--- config.mk ---
export PLATFORM = ihp-sg13g2
export DESIGN_NAME = apb_csr_completer
export DESIGN_NICKNAME = d
export VERILOG_FILES = /design/src/rtl/apb_csr_pkg.sv /design/src/rtl/apb_wait_gen.sv /design/src/rtl/apb_csr_completer.sv
export SDC_FILE = /design/constraint.sdc
export NUM_CORES = 1
export LEC_CHECK = 0
export ABC_AREA = 1
export BUFFER_PORTS_ARGS = -buffer_cell sg13g2_buf_2
export CAP_MARGIN = 20
export CORE_ASPECT_RATIO = 0.75
export CORE_MARGIN = 20
export CORE_UTILIZATION = 53
export CTS_CLUSTER_DIAMETER = 100
export DETAILED_ROUTE_END_ITERATION = 8
export GPL_TIMING_DRIVEN = 0
export PLACE_DENSITY = 0.81
export SLEW_MARGIN = 25
export SYNTH_ARGS = -nofsm -noshare
export SYNTH_HDL_FRONTEND = slang
export SYNTH_SLANG_ARGS = --single-unit
--- constraint.sdc ---
create_clock -name sys_clk -period 3.9 [get_ports sys_clk]
set_clock_uncertainty 0.15 [all_clocks]
set_input_delay 0.195 -clock sys_clk [delete_from_list [all_inputs] [get_ports sys_clk]]
set_output_delay 0.195 -clock sys_clk [all_outputs]
set_load 0.01 [all_outputs]
--- src/rtl/apb_csr_pkg.sv ---
// apb_csr_pkg: shared types, register offsets and byte-lane merge for the APB CSR completer.
package apb_csr_pkg;
  typedef enum logic {IDLE, ACCESS} state_t;
  localparam logic [15:0] ADDR_ID       = 16'h00;
  localparam logic [15:0] ADDR_CTRL     = 16'h04;
  localparam logic [15:0] ADDR_STATUS   = 16'h08;
  localparam logic [15:0] ADDR_IRQ_STAT = 16'h0C;
  localparam logic [15:0] ADDR_IRQ_EN   = 16'h10;
  localparam logic [15:0] ADDR_SCRATCH  = 16'h14;
  localparam logic [15:0] ADDR_TICK     = 16'h18;
  function automatic logic [31:0] merge(input logic [31:0] old_v, input logic [31:0] new_v, input logic [3:0] strb);
    logic [31:0] m;
    for (int b = 0; b < 4; b++) m[8*b +: 8] = strb[b] ? new_v[8*b +: 8] : old_v[8*b +: 8];
    return m;
  endfunction
endpackage

--- src/rtl/apb_wait_gen.sv ---
// apb_wait_gen: APB setup/access sequencing with a programmable number of wait states.
module apb_wait_gen
  import apb_csr_pkg::*;
#(
  parameter int WAIT_STATES = 1
) (
  input  logic sys_clk,
  input  logic rst_n,
  input  logic psel,
  input  logic penable,
  output logic ready
);
  state_t state, state_nx;
  logic [3:0] cnt, cnt_nx;
  always_ff @(posedge sys_clk or negedge rst_n) begin
    if (!rst_n) begin
      state <= IDLE;
      cnt   <= '0;
    end else begin
      state <= state_nx;
      cnt   <= cnt_nx;
    end
  end
  // A setup phase seen while already in ACCESS restarts the transfer.
  always_comb begin
    state_nx = state;
    cnt_nx   = cnt;
    ready    = 1'b0;
    if (psel && !penable) begin
      state_nx = ACCESS;
      cnt_nx   = 4'(WAIT_STATES);
    end else if (state == ACCESS) begin
      if (!psel) state_nx = IDLE;
      else if (cnt != '0) cnt_nx = cnt - 4'd1;
      else begin
        ready    = 1'b1;
        state_nx = IDLE;
      end
    end
  end
endmodule

--- src/rtl/apb_csr_completer.sv ---
// apb_csr_completer: APB completer for the GNSS peripheral control/status register bank.
// TICK_RST only exists so the tick wrap can be reached quickly; keep it 0 in real instances.
module apb_csr_completer
  import apb_csr_pkg::*;
#(
  parameter int          WAIT_STATES = 1,
  parameter logic [31:0] ID_VALUE    = 32'h474E_5301,
  parameter int          IRQ_W       = 8,
  parameter logic [31:0] TICK_RST    = 32'h0
) (
  input  logic             sys_clk,
  input  logic             rst_n,
  input  logic [15:0]      apb_paddr,
  input  logic             apb_pwrite,
  input  logic             apb_psel,
  input  logic             apb_penable,
  input  logic [3:0]       apb_pstrb,
  input  logic [31:0]      apb_pwdata,
  output logic [31:0]      apb_prdata,
  output logic             apb_pready,
  output logic             apb_pslverr,
  output logic [31:0]      ctrl_o,
  input  logic [31:0]      status_i,
  input  logic [IRQ_W-1:0] irq_set_i,
  input  logic             tick_i,
  output logic             irq_o
);
  logic ready, err, wr;
  logic [31:0] ctrl, scratch, tick_cnt, rdata;
  logic [IRQ_W-1:0] irq_stat, irq_en, clr;
  apb_wait_gen #(.WAIT_STATES(WAIT_STATES)) u_wait (
    .sys_clk (sys_clk),
    .rst_n   (rst_n),
    .psel    (apb_psel),
    .penable (apb_penable),
    .ready   (ready)
  );
  assign err = apb_paddr > ADDR_TICK || apb_paddr[1:0] != 2'b00 ||
               (apb_pwrite && (apb_paddr == ADDR_ID || apb_paddr == ADDR_STATUS || apb_paddr == ADDR_TICK));
  assign wr  = ready && apb_pwrite && !err;
  assign clr = (wr && apb_paddr == ADDR_IRQ_STAT) ? IRQ_W'(apb_pwdata & merge('0, '1, apb_pstrb)) : '0;
  always_comb begin
    rdata = '0;
    case (apb_paddr)
      ADDR_ID:       rdata = ID_VALUE;
      ADDR_CTRL:     rdata = ctrl;
      ADDR_STATUS:   rdata = status_i;
      ADDR_IRQ_STAT: rdata = 32'(irq_stat);
      ADDR_IRQ_EN:   rdata = 32'(irq_en);
      ADDR_SCRATCH:  rdata = scratch;
      ADDR_TICK:     rdata = tick_cnt;
      default:       rdata = '0;
    endcase
  end
  assign apb_pready  = ready;
  assign apb_pslverr = ready && err;
  assign apb_prdata  = (ready && !err && !apb_pwrite) ? rdata : '0;
  assign ctrl_o      = ctrl;
  // Pending set pulses are OR-ed in after the clear so a simultaneous set wins.
  always_ff @(posedge sys_clk or negedge rst_n) begin
    if (!rst_n) begin
      ctrl     <= '0;
      scratch  <= '0;
      irq_stat <= '0;
      irq_en   <= '0;
      tick_cnt <= TICK_RST;
      irq_o    <= 1'b0;
    end else begin
      tick_cnt <= tick_cnt + 32'(tick_i);
      irq_stat <= (irq_stat & ~clr) | irq_set_i;
      irq_o    <= |(irq_stat & irq_en);
      if (wr && apb_paddr == ADDR_CTRL) ctrl <= merge(ctrl, apb_pwdata, apb_pstrb);
      if (wr && apb_paddr == ADDR_SCRATCH) scratch <= merge(scratch, apb_pwdata, apb_pstrb);
      if (wr && apb_paddr == ADDR_IRQ_EN) irq_en <= IRQ_W'(merge(32'(irq_en), apb_pwdata, apb_pstrb));
    end
  end
endmodule

# After elaboration in Yosys (flattened, before gate mapping)

Index checks and enable logic that the tools add are counted.

Add/sub/neg operators: 2
Order comparisons: 1
Equal/unequal tests: 6
Muxes and demuxes: 16
Bitwise gates (word level): 5
Reduce and logical (&&, ||, !) cells: 35

Operators with widths:

| operator                                             | number |
|---|---|
| one-hot mux 32 bit (7 select lines)                  | 1 |
| equality test 16 x 5 -> 1 bit, second input constant | 3 |
| adder 32 x 1 -> 32 bit                               | 1 |
| equality test 16 x 4 -> 1 bit, second input constant | 2 |
| 2-to-1 mux 32 bit                                    | 1 |
| bitwise AND 8 bit                                    | 3 |
| AND reduction 2 bit                                  | 9 |
| equality test 16 x 3 -> 1 bit, second input constant | 1 |
| > comparator 16 x 5 -> 1 bit, second input constant  | 1 |
| logical NOT 16 bit                                   | 1 |
| 2-to-1 mux 4 bit                                     | 4 |
| 2-to-1 mux 8 bit                                     | 2 |
| logical AND 1 bit                                    | 11 |
| 2-to-1 mux 1 bit                                     | 8 |
| NOT 8 bit                                            | 1 |
| bitwise OR 8 bit                                     | 1 |
| nonzero test 2 bit                                   | 4 |
| OR reduction 8 bit                                   | 1 |
| logical OR 1 bit                                     | 4 |
| nonzero test 4 bit                                   | 1 |
| subtractor 4 x 1 -> 4 bit, second input constant     | 1 |
| logical NOT 1 bit                                    | 3 |
| AND reduction 3 bit                                  | 1 |

Bits in registers: 118
Input port bits: 98
Output and inout port bits: 67
Word-level logic and storage cells: 79

# Logic depth before layout (Yosys ltp)

Depth after elaboration: 12
Gate-level depth with buffers: 18
Gate-level depth less buffers: 15

# Cells and area by module

From an unflattened synthesis, not the netlist that was laid out.

Cell total of the unflattened synthesis: 650
Area total of the unflattened synthesis: 10438.8 µm²

Modules (own cells, without submodules):

| module            | times used | cells each | area each (µm²) | sequential area each (µm²) |
|---|---|---|---|---|
| apb_csr_completer | 1          | 617        | 9965.2          | 5535.7 |
| apb_wait_gen      | 1          | 33         | 473.6           | 244.9 |

# Least setup slack after synthesis

Ideal clock, no wire load.

Path type: reg-to-reg
Start point: register tick_cnt[0]
End point: register tick_cnt[30]
Library setup time: 0.119 ns
Arrival time: 2.458 ns
Required time: 3.631 ns
Slack: 1.173 ns
Cell stages (with the launch flop): 15
Path buffers: 0
Period minus slack after synthesis: 2.727 ns
Cells stage by stage: dfrbpq_1 nand2_2 nor3_2 nand4_1 nor3_2 nand4_1 nor3_2 nand4_1 nor3_2 nand4_1 nor3_2 nand4_1 nor3_2 nand3_1 nand2_1

Longest elaborated chain between the ends: 1

RTL lines:

| item                     | RTL line                | text |
|---|---|---|
| start: declaration       | apb_csr_completer.sv:29 | `logic [31:0] ctrl, scratch, tick_cnt, rdata;` |
| start signal: assignment | apb_csr_completer.sv:69 | `tick_cnt <= tick_cnt + 32'(tick_i);` |
| adder 32 x 1 -> 32 bit   | apb_csr_completer.sv:69 |  |

No other way between the ends.
A chain may end at the register's enable or synchronous reset.

# Worst setup path in the final report

Start point: input tick_i
End point: register tick_cnt[31]

Longest elaborated chain between the ends: 1

RTL lines:

| item                   | RTL line                | text |
|---|---|---|
| start: declaration     | apb_csr_completer.sv:25 | `input logic tick_i,` |
| adder 32 x 1 -> 32 bit | apb_csr_completer.sv:69 |  |

No other way between the ends.

==> impl_metrics.ini <==
[outcome]
outcome = finished with violations
violations = max-fanout violations

[cells_and_area]
final_common_cell = buf_2
final_cell_mix = buf_2 (164), dfrbpq_1 (118), nand2_1 (100)
finalNetCount = 1042
final_cells = 952
diodes = 0
area_growth_pct = 40.0
stdcell_area_um2 = 14500
fill_cells = 772
drive_gt1_frac = 0.232
finish.utilization = 0.768

[synthesis]
ys.warnings.count = 1
syn_area_per_cell_um2 = 16.3
synthesis.nets = 734
ys_ff_latch = 118
syn_inst = 636
syn_area_um2 = 10300
ys_types = 23
ys_seq_area_frac = 0.559

[place]
io_buffers = 164
placed_area_um2 = 12200
dp_hpwl_mm = 22.6
dpl.cell_count = 847
gp_congestion = 0.526

[worst_setup_path]
end_kind = flop
cp.required_ns = 3.99
r2r_start = tick_cnt[0]$_DFF_PN0_
timing.rr.end = tick_cnt[31]$_DFF_PN0_
reg2reg_depth = 14
rrSetupSlack_ns = 0.32
start_kind = primary input
cpPeakStageDelay_ns = 0.35
cp_max_fo = 5
path_class = primary input to flop
cp_slowest_cell = dlygate4sd3_1
critPathArrivalTime_ns = 3.70
path_delay_family = simple AND/OR/NAND/NOR gates
crit_top_cell = nor3_2
path_cells = dlygate4sd3_1 -> buf_2 -> nand2_2 -> nor3_2 -> nand4_1 -> nor3_2 -> nand4_1 -> nor3_2 -> nand4_1 -> nor3_2 -> nand4_1 -> nor3_2 -> nand4_1 -> nor3_2 -> nand3_1 -> nand2_1
path_buf_inv = 2

[detailed_routing]
wl_mm = 30.8
drtPass1Iterations = 5
wl_metal4_mm = 2.70
drt_iter0_drc = 461
wire_per_inst_um = 32.3
wl_metal2_mm = 15.5
routed_via_density = 6.54
routed-via-count = 6224
drt.antenna.violating_nets = 0
wl_metal3_mm = 12.6
drc_errors = 0

[global_route]
metal4_usage = 0.0126
grt_pass1_wl_mm = 45.9
grt_max_degree = 17
grt_pass1_vias = 6103
grt.total_usage = 0.126
antenna_found_initial = 0
gr-total-overflow = 0
grtUsagemetal2 = 0.320
grt_util_metal3 = 0.187
busiest_layer = Metal2

[floorplanning]
initial_utilization = 0.549
std_cell_rows = 31
dieArea_um2 = 32400
ios = 165
fp.coreArea_um2 = 18800
die_w_um = 201
die_h_um = 161
nWellTaps = 0

[clocking]
tritoncts = built
htreeDepth = 5
worstSkewPairLatency_ns = 0.36
clockBufferDepth = 3
cts_root_buffer = buf_8
cts_sinks = 118
clkTransAtPathRegs_ns = 0.02
cts_made_buffers = 49
post_cts_resized = 0

[timing]
relSlewSlack = 0.792
fin_crit_sh = 0.925
holdWs_ns = 0.0992
setup_viol = 0
drv_slew = 0
final.setup.tns_ns = 0
tightest_slew_ns = 0.522
rsz0062_at_grt = false
drv_fanout = 1
period_minus_slack_ns = 3.61
finalHoldViolations = 0
clock.fmax_mhz = 277

[flow_run]
max_cap_viol_count = 0

[min_path]
holdPathStages = 5
whs_endpoint = ctrl_o[19]$_DFFE_PN0P_
hold_start = apb_pstrb[2]
hp-class = primary input to flop

[power_and_ir_drop]
leakage_nw = 397
p_per_area_nw_per_um2 = 248
ir_worst_vdd_uv = 3480
## kinds of logic after synthesis
family | Yosys count | share of synthesized area
simple gates | 199 | 0.160
compound gates | 195 | 0.194
flops | 118 | 0.559
buf+inv | 106 | 0.0616
xor+xnor | 18 | 0.0253
## worst max path at each step
stage	startpoint	end	slack [ns]	cells after the start
after CTS	tick_i	tick_cnt[31]$_DFF_PN0_	0.39	16
after global routing	tick_i	tick_cnt[30]$_DFF_PN0_	0.07	16
after detailed placement	tick_i	tick_cnt[31]$_DFF_PN0_	0.38	15
after global placement	tick_i	tick_cnt[31]$_DFF_PN0_	0.62	15
final	tick_i	tick_cnt[31]$_DFF_PN0_	0.29	16
after floorplan	tick_cnt[0]$_DFF_PN0_	tick_cnt[30]$_DFF_PN0_	1.17	14
## synthesized netlist by cell type
cell,count,area share
nor3_1,8,0.0070
xor2_1,6,0.0084
nand4_1,6,0.0063
a22oi_1,35,0.037
nor4_1,3,0.0032
nor2_1,22,0.015
nor2_2,1,0.0011
buf_1,33,0.023
dfrbpq_1,118,0.56
nand2_1,100,0.070
o21ai_1,86,0.075
nand2b_1,8,0.0070
and2_1,6,0.0053
nor2b_1,21,0.018
nor3_2,6,0.0095
nand3_1,16,0.014
inv_1,73,0.038
a21oi_1,41,0.036
a21o_1,3,0.0037
xnor2_1,12,0.017
nand2_2,1,0.0011
a221oi_1,30,0.042
and3_1,1,0.0012
## timing repair
item	in CTS	in global routing
hold buffers	46	0
setup buffers	0	0
hold endpoints to repair	89	0
## per-layer routing
layer	share of wire	vias up
Metal5	0.0013	-
Metal4	0.088	4
Metal3	0.41	367
Metal2	0.50	2936
Metal1	-	2917
## metrics by stage
| step | setup slack [ns] | power [mW] |
|---|---|---|
| final | 0.291 | 3.59 |
| after global routing | 0.0689 | 3.67 |
| after CTS | 0.393 | 3.59 |
| after detailed placement | 0.378 | 1.86 |
| after global placement | 0.618 | 1.85 |
| after floorplan | 1.17 | 1.78 |
## cell type report
type                            count  area, µm²  share of cell area
Multi-Input combinational cell    412       3920               0.271
Timing Repair Buffer              257       2580               0.178
Sequential cell                   118       5780               0.399
Clock buffer                       49       1500               0.104
Inverter                           73        397              0.0275
Clock inverter                     10       54.4             0.00376
Buffer                             33        240              0.0165
## state kept, by name (all words and copies together), names as in the netlist
| register | count |
|---|---|
| irq_stat | 8 |
| u_wait.cnt | 4 |
| u_wait.state | 1 |
| irq_o | 1 |
| tick_cnt | 32 |
| scratch | 32 |
| irq_en | 8 |
| ctrl_o | 32 |
## power breakdown
group	switching [mW]	internal [mW]
Combinational	0.0795	0.0810
Clock	0.493	1.22
Sequential	0.0274	1.69
## worst register-to-register path, stage delays in order (launching register included)
cell	delay, ns
dfrbpq_1	0.23
nand2_2	0.10
nor3_2	0.16
nand4_1	0.24
nor3_2	0.24
nand4_1	0.27
nor3_2	0.22
nand4_1	0.33
nor3_2	0.23
nand4_1	0.32
nor3_2	0.24
nand4_1	0.34
nor3_2	0.22
nand3_1	0.11
nand2_1	0.05
Note: power is estimated with default switching activity, not from simulation.
